File: src/rtl/stopwatch_pkg.sv
// Shared definitions for the centisecond stopwatch.
// - state_t : FSM state encoding (IDLE/RUN/PAUSE/LAP)
// - bcd_time_t : packed MM:SS.cc BCD time, one 4-bit digit per field,
//   ordered {min_t,min_o,sec_t,sec_o,cs_t,cs_o} to match the display bus.
package stopwatch_pkg;

  localparam int DIGIT_W = 4;
  localparam logic [DIGIT_W-1:0] SEC_TENS_MAX = 4'd5;
  localparam logic [DIGIT_W-1:0] DIGIT_MAX    = 4'd9;

  typedef enum logic [1:0] {
    IDLE  = 2'd0,
    RUN   = 2'd1,
    PAUSE = 2'd2,
    LAP   = 2'd3
  } state_t;

  typedef struct packed {
    logic [DIGIT_W-1:0] min_t;
    logic [DIGIT_W-1:0] min_o;
    logic [DIGIT_W-1:0] sec_t;
    logic [DIGIT_W-1:0] sec_o;
    logic [DIGIT_W-1:0] cs_t;
    logic [DIGIT_W-1:0] cs_o;
  } bcd_time_t;

endpackage

File: src/rtl/stopwatch_tick_sync.sv
// Synchronises the asynchronous 100 Hz square wave into the clk domain and
// emits a single-cycle tick per rising edge.
// Ports:
//   clk, rst     : system clock, async active-high reset
//   i_tick_src   : asynchronous square wave
//   o_tick       : 1-cycle pulse, one per i_tick_src rising edge
module stopwatch_tick_sync #(
  parameter int SYNC_STAGES = 2
) (
  input  logic clk,
  input  logic rst,
  input  logic i_tick_src,
  output logic o_tick
);

  logic [SYNC_STAGES-1:0] r_sync;
  logic                   r_prev;

  always_ff @(posedge clk or posedge rst) begin
    if (rst) begin
      r_sync <= '0;
      r_prev <= 1'b0;
    end else begin
      r_sync <= {r_sync[SYNC_STAGES-2:0], i_tick_src};
      r_prev <= r_sync[SYNC_STAGES-1];
    end
  end

  assign o_tick = r_sync[SYNC_STAGES-1] & ~r_prev;

endmodule

File: src/rtl/stopwatch_ctrl.sv
// Centisecond stopwatch: FSM (IDLE/RUN/PAUSE/LAP), MM:SS.cc BCD counter,
// lap snapshot and registered display mux.
// Ports:
//   clk, rst      : 100 MHz clock, async active-high reset
//   tick_src      : 100 Hz square wave from the divider (asynchronous)
//   btn_start     : start/stop toggle pulse
//   btn_lap       : lap freeze/release pulse
//   btn_clear     : clear-to-zero pulse (highest priority)
//   disp_digits   : {min_t,min_o,sec_t,sec_o,cs_t,cs_o} BCD, registered
//   state_o       : current FSM state code, registered
//   running       : 1 in RUN or LAP, registered
//   overflow      : sticky wrap flag, registered
module stopwatch_ctrl
  import stopwatch_pkg::*;
#(
  parameter int MIN_MAX     = 59,
  parameter int SYNC_STAGES = 2
) (
  input  logic        clk,
  input  logic        rst,
  input  logic        tick_src,
  input  logic        btn_start,
  input  logic        btn_lap,
  input  logic        btn_clear,
  output logic [23:0] disp_digits,
  output logic [1:0]  state_o,
  output logic        running,
  output logic        overflow
);

  localparam logic [DIGIT_W-1:0] MM_T = 4'(MIN_MAX / 10);
  localparam logic [DIGIT_W-1:0] MM_O = 4'(MIN_MAX % 10);

  state_t    r_state;
  bcd_time_t r_live;
  bcd_time_t r_snap;
  logic      r_ovf;

  logic      w_tick;
  bcd_time_t w_next;
  logic      w_wrap;

  stopwatch_tick_sync #(.SYNC_STAGES(SYNC_STAGES)) u_tick_sync (
    .clk        (clk),
    .rst        (rst),
    .i_tick_src (tick_src),
    .o_tick     (w_tick)
  );

  // Live count + 1 centisecond, full ripple carry in one cycle.
  always_comb begin
    w_next = r_live;
    w_wrap = 1'b0;
    if (r_live.cs_o != DIGIT_MAX) begin
      w_next.cs_o = r_live.cs_o + 4'd1;
    end else begin
      w_next.cs_o = '0;
      if (r_live.cs_t != DIGIT_MAX) begin
        w_next.cs_t = r_live.cs_t + 4'd1;
      end else begin
        w_next.cs_t = '0;
        if (r_live.sec_o != DIGIT_MAX) begin
          w_next.sec_o = r_live.sec_o + 4'd1;
        end else begin
          w_next.sec_o = '0;
          if (r_live.sec_t != SEC_TENS_MAX) begin
            w_next.sec_t = r_live.sec_t + 4'd1;
          end else begin
            w_next.sec_t = '0;
            if (r_live.min_t == MM_T && r_live.min_o == MM_O) begin
              w_next.min_t = '0;
              w_next.min_o = '0;
              w_wrap       = 1'b1;
            end else if (r_live.min_o != DIGIT_MAX) begin
              w_next.min_o = r_live.min_o + 4'd1;
            end else begin
              w_next.min_o = '0;
              w_next.min_t = r_live.min_t + 4'd1;
            end
          end
        end
      end
    end
  end

  always_ff @(posedge clk or posedge rst) begin
    if (rst) begin
      r_state     <= IDLE;
      r_live      <= '0;
      r_snap      <= '0;
      r_ovf       <= 1'b0;
      disp_digits <= '0;
      state_o     <= '0;
      running     <= 1'b0;
      overflow    <= 1'b0;
    end else begin
      // Outputs reflect the state/count registers one cycle later.
      disp_digits <= (r_state == LAP) ? r_snap : r_live;
      state_o     <= r_state;
      running     <= (r_state == RUN) || (r_state == LAP);
      overflow    <= r_ovf;

      if (btn_clear) begin
        r_state <= IDLE;
        r_live  <= '0;
        r_snap  <= '0;
        r_ovf   <= 1'b0;
      end else begin
        // The count advances in RUN/LAP regardless of any button this cycle.
        if ((r_state == RUN || r_state == LAP) && w_tick) begin
          r_live <= w_next;
          if (w_wrap) r_ovf <= 1'b1;
        end
        case (r_state)
          IDLE:  if (btn_start) r_state <= RUN;
          RUN: begin
            if (btn_start) begin
              r_state <= PAUSE;
            end else if (btn_lap) begin
              r_state <= LAP;
              r_snap  <= w_tick ? w_next : r_live;
            end
          end
          PAUSE: if (btn_start) r_state <= RUN;
          LAP: begin
            if (btn_start)    r_state <= PAUSE;
            else if (btn_lap) r_state <= RUN;
          end
          default: r_state <= IDLE;
        endcase
      end
    end
  end

endmodule
File: config.mk
export PLATFORM = ihp-sg13g2
export DESIGN_NAME = stopwatch_ctrl
export DESIGN_NICKNAME = d
export VERILOG_FILES = /design/src/rtl/stopwatch_pkg.sv /design/src/rtl/stopwatch_tick_sync.sv /design/src/rtl/stopwatch_ctrl.sv
export SDC_FILE = /design/constraint.sdc
export NUM_CORES = 1
export LEC_CHECK = 0
export BUFFER_PORTS_ARGS = -buffer_cell sg13g2_buf_4
export CAP_MARGIN = 5
export CORE_MARGIN = 35
export CORE_UTILIZATION = 55
export DETAILED_ROUTE_END_ITERATION = 10
export PLACE_DENSITY = 0.8
export SYNTH_ARGS = -nofsm -noshare
export SYNTH_HDL_FRONTEND = slang
export SYNTH_SLANG_ARGS = --single-unit
File: constraint.sdc
create_clock -name clk -period 5.06 [get_ports clk]
set_clock_uncertainty 0.2 [all_clocks]
set_input_delay 0.759 -clock clk [delete_from_list [all_inputs] [get_ports clk]]
set_output_delay 0.759 -clock clk [all_outputs]
set_load 0.02 [all_outputs]
File: ihp-sg13g2_excerpts/config.mk
# Some lines of ihp-sg13g2/config.mk
# The design's config.mk overrides what is set with ?=.
export DONT_USE_CELLS += \
sg13g2_lgcp_1 \
sg13g2_sighold \
sg13g2_slgcp_1 \
sg13g2_dfrbp_2
export IO_PLACER_V ?= Metal2
export IO_PLACER_H ?= Metal3
export MIN_ROUTING_LAYER    ?= Metal2
export MAX_ROUTING_LAYER    ?= Metal5
File: ihp-sg13g2_excerpts/tech.lef
# Some lines of ihp-sg13g2/lef/sg13g2_tech.lef
LAYER Metal1
  TYPE ROUTING ;
  DIRECTION HORIZONTAL ;
  PITCH 0.42 ;
  WIDTH 0.16 ;
END Metal1
LAYER Metal2
  TYPE ROUTING ;
  DIRECTION VERTICAL ;
  PITCH 0.48 ;
  WIDTH 0.20 ;
END Metal2
LAYER Metal3
  TYPE ROUTING ;
  DIRECTION HORIZONTAL ;
  PITCH 0.42 ;
  WIDTH 0.20 ;
END Metal3
LAYER Metal4
  TYPE ROUTING ;
  DIRECTION VERTICAL ;
  PITCH 0.48 ;
  WIDTH 0.20 ;
END Metal4
LAYER Metal5
  TYPE ROUTING ;
  DIRECTION HORIZONTAL ;
  PITCH 0.42 ;
  WIDTH 0.20 ;
END Metal5
# Some lines of ihp-sg13g2/lef/sg13g2_stdcell.lef
SITE CoreSite
  CLASS CORE ;
  SIZE 0.48 BY 3.78 ;
END CoreSite
File: ihp-sg13g2_excerpts/setRC.tcl
# Some lines of ihp-sg13g2/setRC.tcl
# Resistance in kohm and capacitance in pF, per um of wire. Final timing uses extracted values instead.
set_layer_rc -layer Metal2 -resistance 2.53519E-03 -capacitance 1.69121E-04
set_layer_rc -layer Metal3 -resistance 1.54329E-03 -capacitance 1.82832E-04
set_layer_rc -layer Metal4 -resistance 6.31424E-04 -capacitance 1.66454E-04
set_layer_rc -layer Metal5 -resistance 6.84051E-04 -capacitance 8.57431E-05
set_wire_rc -signal -resistance 2.07259E-03 -capacitance 1.73072E-04
set_wire_rc -clock -resistance 2.48603E-03 -capacitance 1.44812E-04
File: ihp-sg13g2_excerpts/cells.lib
/* Parts of the Liberty data used for synthesis and timing (excerpt, values as in the source). It
   holds, for a selection of cell families, the type with the most total area after synthesis of run
   1. It also covers part of the worst setup path after layout of run 1. Some of that path's arcs
   have their delay table, with only the index points near the path's slews and loads. Other cells,
   attributes and tables are omitted. */
/* ihp-sg13g2/lib/sg13g2_stdcell_typ_1p20V_25C.lib */
library (sg13g2_stdcell_typ_1p20V_25C) {
  delay_model : table_lookup;
  capacitive_load_unit (1,pf);
  leakage_power_unit : "1pW";
  time_unit : "1ns";
  voltage_unit : "1V";
  nom_temperature : 25;
  nom_voltage : 1.2;
  operating_conditions (sg13g2_stdcell_typ_1p20V_25C) {
    process : 1;
    temperature : 25;
    voltage : 1.2;
  }
  lu_table_template (TIMING_DELAY_7x7ds1) {
    variable_1 : input_net_transition;
    variable_2 : total_output_net_capacitance;
  }
  cell (sg13g2_a21oi_2) {
    area : 14.5152;
    pin (Y) {
      direction : "output";
      function : "!((A1*A2)+B1)";
      timing () {
        related_pin : "A2";
        timing_sense : negative_unate;
        timing_type : combinational;
        cell_rise (TIMING_DELAY_7x7ds1) {
          index_1 ("0.0186, 0.0966");
          index_2 ("0.001, 0.0468, 0.078");
          values ( \
            "0.0509954, 0.185723, 0.276053", \
            "0.0785486, 0.218856, 0.309313" \
          );
        }
      }
    }
    pin (A1) {
      direction : "input";
      capacitance : 0.00581304;
      rise_capacitance : 0.00575811;
      fall_capacitance : 0.00586796;
    }
    pin (A2) {
      direction : "input";
      capacitance : 0.00608028;
      rise_capacitance : 0.00617136;
      fall_capacitance : 0.0059892;
    }
    pin (B1) {
      direction : "input";
      capacitance : 0.00564011;
      rise_capacitance : 0.00578165;
      fall_capacitance : 0.00549856;
    }
  }
  cell (sg13g2_dfrbpq_1) {
    area : 48.9888;
    cell_leakage_power : 510.516;
    pin (Q) {
      direction : "output";
      function : "IQ";
      timing () {
        related_pin : "CLK";
        timing_sense : non_unate;
        timing_type : rising_edge;
        cell_rise (TIMING_DELAY_7x7ds1) {
          index_1 ("0.0186, 0.0966, 0.174");
          index_2 ("0.0234, 0.039");
          values ( \
            "0.221556, 0.264872", \
            "0.259702, 0.303134", \
            "0.28525, 0.328671" \
          );
        }
      }
    }
    pin (CLK) {
      direction : "input";
      capacitance : 0.00276968;
      rise_capacitance : 0.00296935;
      fall_capacitance : 0.00253673;
    }
    pin (D) {
      direction : "input";
      capacitance : 0.00141962;
      rise_capacitance : 0.00140953;
      fall_capacitance : 0.00142972;
    }
    pin (RESET_B) {
      direction : "input";
      capacitance : 0.00508666;
      rise_capacitance : 0.00509659;
      fall_capacitance : 0.00507838;
    }
    ff (IQ,IQN) {
      clear : "RESET_B'";
      clocked_on : "CLK";
      next_state : "D";
    }
  }
  cell (sg13g2_mux2_1) {
    area : 18.144;
    cell_leakage_power : 246.339;
    pin (X) {
      direction : "output";
      function : "(!S*A0)+(S*A1)";
    }
    pin (A0) {
      direction : "input";
      capacitance : 0.00278055;
      rise_capacitance : 0.00282301;
      fall_capacitance : 0.00273808;
    }
    pin (A1) {
      direction : "input";
      capacitance : 0.00288461;
      rise_capacitance : 0.0029269;
      fall_capacitance : 0.00284232;
    }
    pin (S) {
      direction : "input";
      capacitance : 0.00505031;
      rise_capacitance : 0.00509659;
      fall_capacitance : 0.00500403;
    }
  }
  cell (sg13g2_nand4_1) {
    area : 10.8864;
    pin (Y) {
      direction : "output";
      function : "!(A*B*C*D)";
      timing () {
        related_pin : "D";
        timing_sense : negative_unate;
        timing_type : combinational;
        cell_fall (TIMING_DELAY_7x7ds1) {
          index_1 ("0.174, 0.3294, 0.6408");
          index_2 ("0.001, 0.0234, 0.039");
          values ( \
            "0.1265, 0.313436, 0.436884", \
            "0.15249, 0.354015, 0.480567", \
            "0.187634, 0.422377, 0.557601" \
          );
        }
      }
    }
    pin (A) {
      direction : "input";
      capacitance : 0.00287103;
      rise_capacitance : 0.00290247;
      fall_capacitance : 0.00283958;
    }
    pin (B) {
      direction : "input";
      capacitance : 0.00301034;
      rise_capacitance : 0.00310698;
      fall_capacitance : 0.00291369;
    }
    pin (C) {
      direction : "input";
      capacitance : 0.00302907;
      rise_capacitance : 0.00313842;
      fall_capacitance : 0.00291972;
    }
    pin (D) {
      direction : "input";
      capacitance : 0.00299934;
      rise_capacitance : 0.00312127;
      fall_capacitance : 0.00287742;
    }
  }
  cell (sg13g2_nor2_1) {
    area : 7.2576;
    cell_leakage_power : 82.9235;
    pin (Y) {
      direction : "output";
      function : "!(A+B)";
    }
    pin (A) {
      direction : "input";
      capacitance : 0.00304068;
      rise_capacitance : 0.00301218;
      fall_capacitance : 0.00306918;
    }
    pin (B) {
      direction : "input";
      capacitance : 0.00291906;
      rise_capacitance : 0.00299277;
      fall_capacitance : 0.00284534;
    }
  }
  cell (sg13g2_o21ai_1) {
    area : 9.072;
    cell_leakage_power : 126.64;
    pin (Y) {
      direction : "output";
      function : "!((A1+A2)*B1)";
    }
    pin (A1) {
      direction : "input";
      capacitance : 0.00337155;
      rise_capacitance : 0.00346418;
      fall_capacitance : 0.00327892;
    }
    pin (A2) {
      direction : "input";
      capacitance : 0.0033406;
      rise_capacitance : 0.00352754;
      fall_capacitance : 0.00315366;
    }
    pin (B1) {
      direction : "input";
      capacitance : 0.00320963;
      rise_capacitance : 0.00329962;
      fall_capacitance : 0.00311964;
    }
  }
  cell (sg13g2_or4_1) {
    area : 14.5152;
    pin (X) {
      direction : "output";
      function : "(A+B+C+D)";
      timing () {
        related_pin : "D";
        timing_sense : positive_unate;
        timing_type : combinational;
        cell_fall (TIMING_DELAY_7x7ds1) {
          index_1 ("0.3294, 0.6408, 1.263");
          index_2 ("0.001, 0.0234");
          values ( \
            "0.228767, 0.317814", \
            "0.28448, 0.377771", \
            "0.356484, 0.462667" \
          );
        }
      }
    }
    pin (A) {
      direction : "input";
      capacitance : 0.00258785;
      rise_capacitance : 0.00260102;
      fall_capacitance : 0.00257468;
    }
    pin (B) {
      direction : "input";
      capacitance : 0.00249715;
      rise_capacitance : 0.00253225;
      fall_capacitance : 0.00246206;
    }
    pin (C) {
      direction : "input";
      capacitance : 0.00246439;
      rise_capacitance : 0.00251537;
      fall_capacitance : 0.00241342;
    }
    pin (D) {
      direction : "input";
      capacitance : 0.00238229;
      rise_capacitance : 0.00248657;
      fall_capacitance : 0.00227801;
    }
  }
}
The excerpt's cells in the synthesized netlist of run 1
- cells by type (cell type ; number ; area of all instances (um^2)):
    dfrbpq_1 ; 81 ; 3968.1
    mux2_1 ; 31 ; 562.5
    o21ai_1 ; 39 ; 353.8
    nor2_1 ; 43 ; 312.1
    nand4_1 ; 18 ; 196.0
    or4_1 ; 2 ; 29.0
    a21oi_2 ; 1 ; 14.5
    other types (27) ; 205 ; 2061.1
    all cells ; 420 ; 7497.1

Cell delays on the worst setup path of the routed design of run 1
Extracted parasitics: loads include the wires, and delays are computed at the effective capacitance, not at the whole load.
- path kind: reg-to-reg
- launch clock arrival: 0.3398 ns
- arc by arc (cell type ; pins ; edges ; input wire delay (ns) ; input slew (ns) ; load capacitance (pF) ; arc delay (ns)):
    dfrbpq_1 ; CLK to Q ; rise to rise ; 0.0000 ; 0.0359 ; 0.0371 ; 0.2678
    nand3b_1 ; B to Y ; rise to fall ; 0.0003 ; 0.1553 ; 0.0433 ; 0.3695
    nor3_2 ; B to Y ; fall to rise ; 0.0014 ; 0.3734 ; 0.0248 ; 0.2608
    nand4_1 ; D to Y ; rise to fall ; 0.0001 ; 0.2192 ; 0.0309 ; 0.3844
    or4_1 ; D to X ; fall to fall ; 0.0007 ; 0.3633 ; 0.0069 ; 0.2584
    a21oi_2 ; A2 to Y ; fall to rise ; 0.0000 ; 0.0589 ; 0.0031 ; 0.0714
- data arrival time: 1.9546 ns
- required time: 5.0744 ns
- slack: 3.1198 ns

==> results of run 1 <==
cell usage after synthesis (11+ instances only):
master,number
inv_1,15
nand2b_1,11
nand3_1,14
mux2_1,31
dfrbpq_1,81
nand4_1,18
o21ai_1,39
nor2_1,43
nand2_1,29
buf_1,16
nor3_1,14
a21oi_1,25
layout make-up:
class / instances / area [um2]
clock buffers: 17 / 391.9
clock inverters: 15 / 81.65
fillers: 625 / 4781
inverters: 15 / 81.65
multi-input cells: 295 / 3123
flip-flops and latches: 81 / 3968
repair buffers: 76 / 800.2
sequential cells by signal, summed over array words and instances, names as in the netlist:
name	count
state_o	1
r_snap	24
overflow	1
r_state	2
disp_digits	24
u_tick_sync.r_prev	1
r_ovf	1
running	1
r_live	24
u_tick_sync.r_sync	2
how the worst max path moves through the flow:
stage | to | cells after the start
after floorplan | disp_digits[0] | 1
final | r_ovf | 5
after detailed placement | r_snap[22] | 6
after global routing | r_ovf | 5
after CTS | r_ovf | 5
after global placement | r_snap[16] | 8
repair_timing:
action                                 in CTS  in global routing
hold buffers                                1                  0
endpoints found under the hold margin       1                  0
setup endpoints to repair                   0                  0
power by group through the flow:
| stage | combinational, mW | clock [mW] | sequential [mW] |
|---|---|---|---|
| after detailed placement | 0.0452 | 0 | 0.893 |
| after global routing | 0.0498 | 0.455 | 0.884 |
| after CTS | 0.0459 | 0.429 | 0.884 |
| after floorplan | 0.0298 | 0 | 0.894 |
| after global placement | 0.0438 | 0 | 0.893 |
| final | 0.0455 | 0.422 | 0.884 |
kinds of logic (layout without fill, tap and decap cells):
kind of cell / after synthesis / after routing / synth area share
multiplexers: 31 / 31 / 0.07502
AND/OR/NAND/NOR: 173 / 173 / 0.2125
flip-flops: 81 / 81 / 0.5293
AO/OA/AOI/OAI: 71 / 71 / 0.09027
XOR/XNOR: 20 / 20 / 0.03872
buffers and inverters: 44 / 123 / 0.05421
layout by cell type (no fill, tap or decap), drive strengths merged, types with 2 or more instances in the layout:
cell and count:
xor2 10, nand2b 12, nand3 14, nor3 16, inv 30, buf 92
mux2 31, and2 4, nor2 43, a221oi 4, a21oi 26, xnor2 10
dfrbpq 81, or4 2, nand3b 3, or3 5, o21ai 39, nor4 8
nor2b 13, and4 3, nand2 29, nand4 18, and3 2
metal layers:
metal   up-vias  global-route usage  share of wire
Metal1     1670                   -              -
Metal2     1482              0.1307           0.52
Metal3       82             0.08610           0.45
Metal4        0                   0          0.036
Metal5        -                   0              0
==> results.md, run 1 <==
* Run status: complete, but fails checks
* Failing checks: max-fanout violations
* Tap Cells at 0
* Largest cells by area after synthesis: dfrbpq_1 (53%), mux2_1 (7.5%), o21ai_1 (4.7%)
* Mean post-synth cell area at 17.85 um2
* Endpoint of the worst hold path: overflow
* CP startpoint kind: flop
* Clock Pin Slew Worst Setup and Hold Paths at 40 ps
* CP Cell Sequence: nand3b_1 > nor3_2 > nand4_1 > or4_1 > a21oi_2
* Slowest CP cell: nand4_1
* Clock Latency Late Sink at 340 ps
* Clock sink count at 81
* Final GP Congestion at 0.4809
* Max_cap viols at 0
* Pwr dens at 160.1 nW/um2
* FMAX at 515.4 MHz
* Via Count at 3234
* Gr usage total at 0.05305
* Worst slew pin tran at 657.6 ps
* Wire per inst at 26.75 um
* Unrepaired setup endpoints after global routing: false
* Vias in the first global route at 3319
* Die W at 186.8 um
* Final core occ at 0.6385
* Mapped Cells at 420
* Register area share after synthesis at 0.5293
* Clock tree buffer depth at 2
* Post-CTS setup buffers at 0
* Int Pwr at 1.143 mW
* Max-fanout violation count at 1
* WHS Path Cells at 0
* DRT antenna net count at 0
* Inst Count DP at 466
* Pleak at 354.0 nW
* R2r setup slk at 3120 ps
* Post-synth top flop: dfrbpq_1
* Crit-path max cell delay at 380 ps
* Total clock buffers created by CTS at 17
* Critical Path Source: r_state[0]
* Largest net degree at the start of global routing at 17
* Placed Area at 7956 um2
* Worst min path class: reg -> reg
* IO buf count at 33
* Initial antenna violation count at 0
* CTS tree: done
* Antenna diode count at 0
* Crit path time final at 1940 ps
* Final hold viol count at 0
* Net total in the final layout at 492
* Critical Setup Path Class: reg -> reg
* Synthesized area at 7497 um2
* Crit Path Max Fanout at 7
* Die Y at 186.8 um
* Synthesis-stage register bit count at 81
* Slew Limit Headroom at 0.7377
* Synth Net Count at 426
* Die area at 34880 um2
* Arrival time at the worst endpoint at 1950 ps
* Setup violators final at 0
* Clk root buf: buf_4
* First-pass GRT wire length at 20990 um
* Vias per cell at 6.481
* Max VDD drop at 2273 uV
* Residual DRC at 0
* Finished Cell Area at 8446 um2
* # rows at 30
* Area leader, netlist: dfrbpq_1
* Num ports at 34
* Synth Warn # at 1
* DR WL Metal4 at 475 um
* TNS Setup at 0 ps
* Slew Limit Fails at 0
* Sequential power share at 0.654
* Iter 0 DRT Violations at 169
* H-tree depth at 4
* Final WS setup at 3120 ps
* Post-Place Worst Slack at 2807 ps
* Reg2reg path depth at 5
* Clock share of power at 0.312
* Hold_ws at 7.516 ps
* Final worst path period share at 0.3834
* Worst setup EP type: flop
* Net Switching at 208.6 uW
* Min-delay src: r_ovf
* Combinational Power Share at 0.034
* Core Region at 13230 um2
* Drt pass-1 iters at 4
* Non-Filler Instances at 499
* R2R Path End: r_ovf
* Top delay family on crit path: simple AND/OR/NAND/NOR gates
* Layout cell share with drive strength beyond 1 at 0.1182
* Req. time, crit path at 5070 ps
* WL Metal2 at 6907 um
* Design Power at 1.352 mW
* Share of the synthesized area in the top cell type at 0.5293
* Yosys cell types at 34
* Initial Util at 0.5668
* Post-cts resize count at 0
* Gr ovfl total at 0
* Sw frac at 0.1543
* Crit path buf inv count at 0
* Metal3 wire length at 5963 um
* Post-DP HPWL at 10100 um
* Drt total wl at 13350 um
* R2r startpoint: r_state[0]
* Synth-to-layout area growth at 12.66%
(Power assumes the default switching activity.)
==> run 2: changes to the inputs <==
CORE_UTILIZATION = 54   (was 55)
PLACE_DENSITY = 0.82   (was 0.8)
clock period = 1.7 ns   (was 5.06 ns; I/O delays follow)
==> results.md, run 2 (synthesized netlist as in run 1, its figures left out) <==
* Drt total wl at 13480 um
* Vias in the first global route at 3352
* Via Count at 3386
* Drt pass-1 iters at 4
* Final hold viol count at 0
* Pleak at 345.4 nW
* R2R Path End: r_live[17]
* Arrival time at the worst endpoint at 1600 ps
* Clock sink count at 81
* Critical Setup Path Class: reg -> reg
* Clock Latency Late Sink at 340 ps
* Antenna diode count at 0
* Max-fanout violation count at 1
* Max VDD drop at 5822 uV
* Pwr dens at 461.2 nW/um2
* Crit Path Max Fanout at 8
* Slew Limit Fails at 0
* Non-Filler Instances at 526
* Unrepaired setup endpoints after global routing: false
* Wire per inst at 25.62 um
* R2r setup slk at 100 ps
* DR WL Metal4 at 676 um
* Clk root buf: buf_4
* Max_cap viols at 0
* Worst setup EP type: flop
* Max Used Layer: Metal5
* Worst slew pin tran at 260.1 ps
* Largest net degree at the start of global routing at 17
* Reg2reg path depth at 6
* Int Pwr at 3.410 mW
* DRT antenna net count at 0
* Post-DP HPWL at 10280 um
* Req. time, crit path at 1700 ps
* Gr ovfl total at 0
* Inst Count DP at 489
* Die W at 187.8 um
* Residual DRC at 0
* # rows at 30
* Net total in the final layout at 519
* Clock Pin Slew Worst Setup and Hold Paths at 40 ps
* WL Metal2 at 6896 um
* Initial Util at 0.5622
* Layout filler cell count at 624
* Die Y at 187.8 um
* Crit path time final at 1599 ps
* IO buf count at 33
* Layout cell share with drive strength beyond 1 at 0.1312
* Setup violators final at 0
* Worst min path class: reg -> reg
* Design Power at 4.027 mW
* Net Switching at 616.7 uW
* Clock tree buffer depth at 2
* Vias per cell at 6.437
* Critical Path Source: r_live[11]
* Total clock buffers created by CTS at 17
* Initial antenna violation count at 0
* CP startpoint kind: flop
* H-tree depth at 4
* Synth-to-layout area growth at 16.46%
* Run status: complete, but fails checks
* Final GP Congestion at 0.4852
* Num ports at 34
* CTS tree: done
* First-pass GRT wire length at 21590 um
* Iter 0 DRT Violations at 157
* R2r startpoint: r_live[11]
* Slew Limit Headroom at 0.8963
* Clock share of power at 0.310
* Commonest non-fill, non-tap cell in the layout: dfrbpq_1
* Most frequent cells in the layout: dfrbpq_1 (81), buf_1 (58), nor2_1 (43)
* Failing checks: max-fanout violations
* Largest registers: disp_digits x24, r_live x24, r_snap x24
* Min-delay src: r_ovf
* Final worst path period share at 0.9409
* Gr usage total at 0.05154
* Combinational Power Share at 0.036
* Sequential power share at 0.653
* Worst Setup EP: r_live[17]
* Metal3 wire length at 5900 um
* Die area at 35280 um2
* TNS Setup at 0 ps
* FMAX at 625.2 MHz
* Tap Cells at 0
* Sw frac at 0.1531
* Core Region at 13340 um2
-- run 2: worst min path at each step --
stage / cells past startpoint / endpoint / slack [ps]
finish: 0 / overflow / 10
global route: 0 / overflow / 20
CTS: 4 / r_state[1] / 8
detailed placement: 0 / u_tick_sync.r_sync[1] / -20
global placement: 0 / u_tick_sync.r_sync[1] / -10
floorplan: 0 / u_tick_sync.r_sync[1] / -20
-- run 2: critical path, cell delays in order (launching register included) --
cell and delay, ps:
dfrbpq_1 230, nor2b_2 190, and4_2 280, nand4_1 160, buf_1 170, or3_1 170, a21oi_1 80
-- run 2: layout make-up --
type | instances | area (um2) | area share
clock buffers | 17 | 391.9 | 0.04489
clock inverters | 15 | 81.65 | 0.009352
inverters | 15 | 83.46 | 0.009559
multi-input cells | 295 | 3132 | 0.3587
flip-flops and latches | 81 | 3968 | 0.4545
repair buffers | 103 | 1074 | 0.1230
-- run 2: layer usage --
| layer | global-route usage | vias up |
|---|---|---|
| Metal1 | - | 1732 |
| Metal2 | 0.1285 | 1521 |
| Metal3 | 0.08154 | 131 |
| Metal4 | 0.0009691 | 2 |
| Metal5 | 0 | - |
-- run 2: timing repair --
item / in CTS / in global routing
endpoints found under the hold margin: 9 / 0
resized for setup: 0 / 3
hold buffers: 5 / 0
setup endpoints to repair: 0 / 17
setup buffers: 0 / 0
-- run 2: stage by stage --
stage,utilization,hold WS [ps],setup WS (ps),instance area [um2]
floorplan,-,-16.42,229.2,7499
global placement,0.6122,-14.79,116.2,8165
detailed placement,0.6122,-15.78,44.66,8165
CTS,0.6539,7.673,23.58,8720
global route,0.6547,16.18,18.40,8731
finish,0.6547,11.31,100.6,8731
-- run 2: power groups by stage --
stage / Combinational, mW / Sequential (mW) / Clock, mW
global route: 0.161 / 2.63 / 1.36
CTS: 0.148 / 2.63 / 1.27
finish: 0.146 / 2.63 / 1.25
floorplan: 0.0886 / 2.66 / 0
detailed placement: 0.140 / 2.66 / 0
global placement: 0.137 / 2.66 / 0
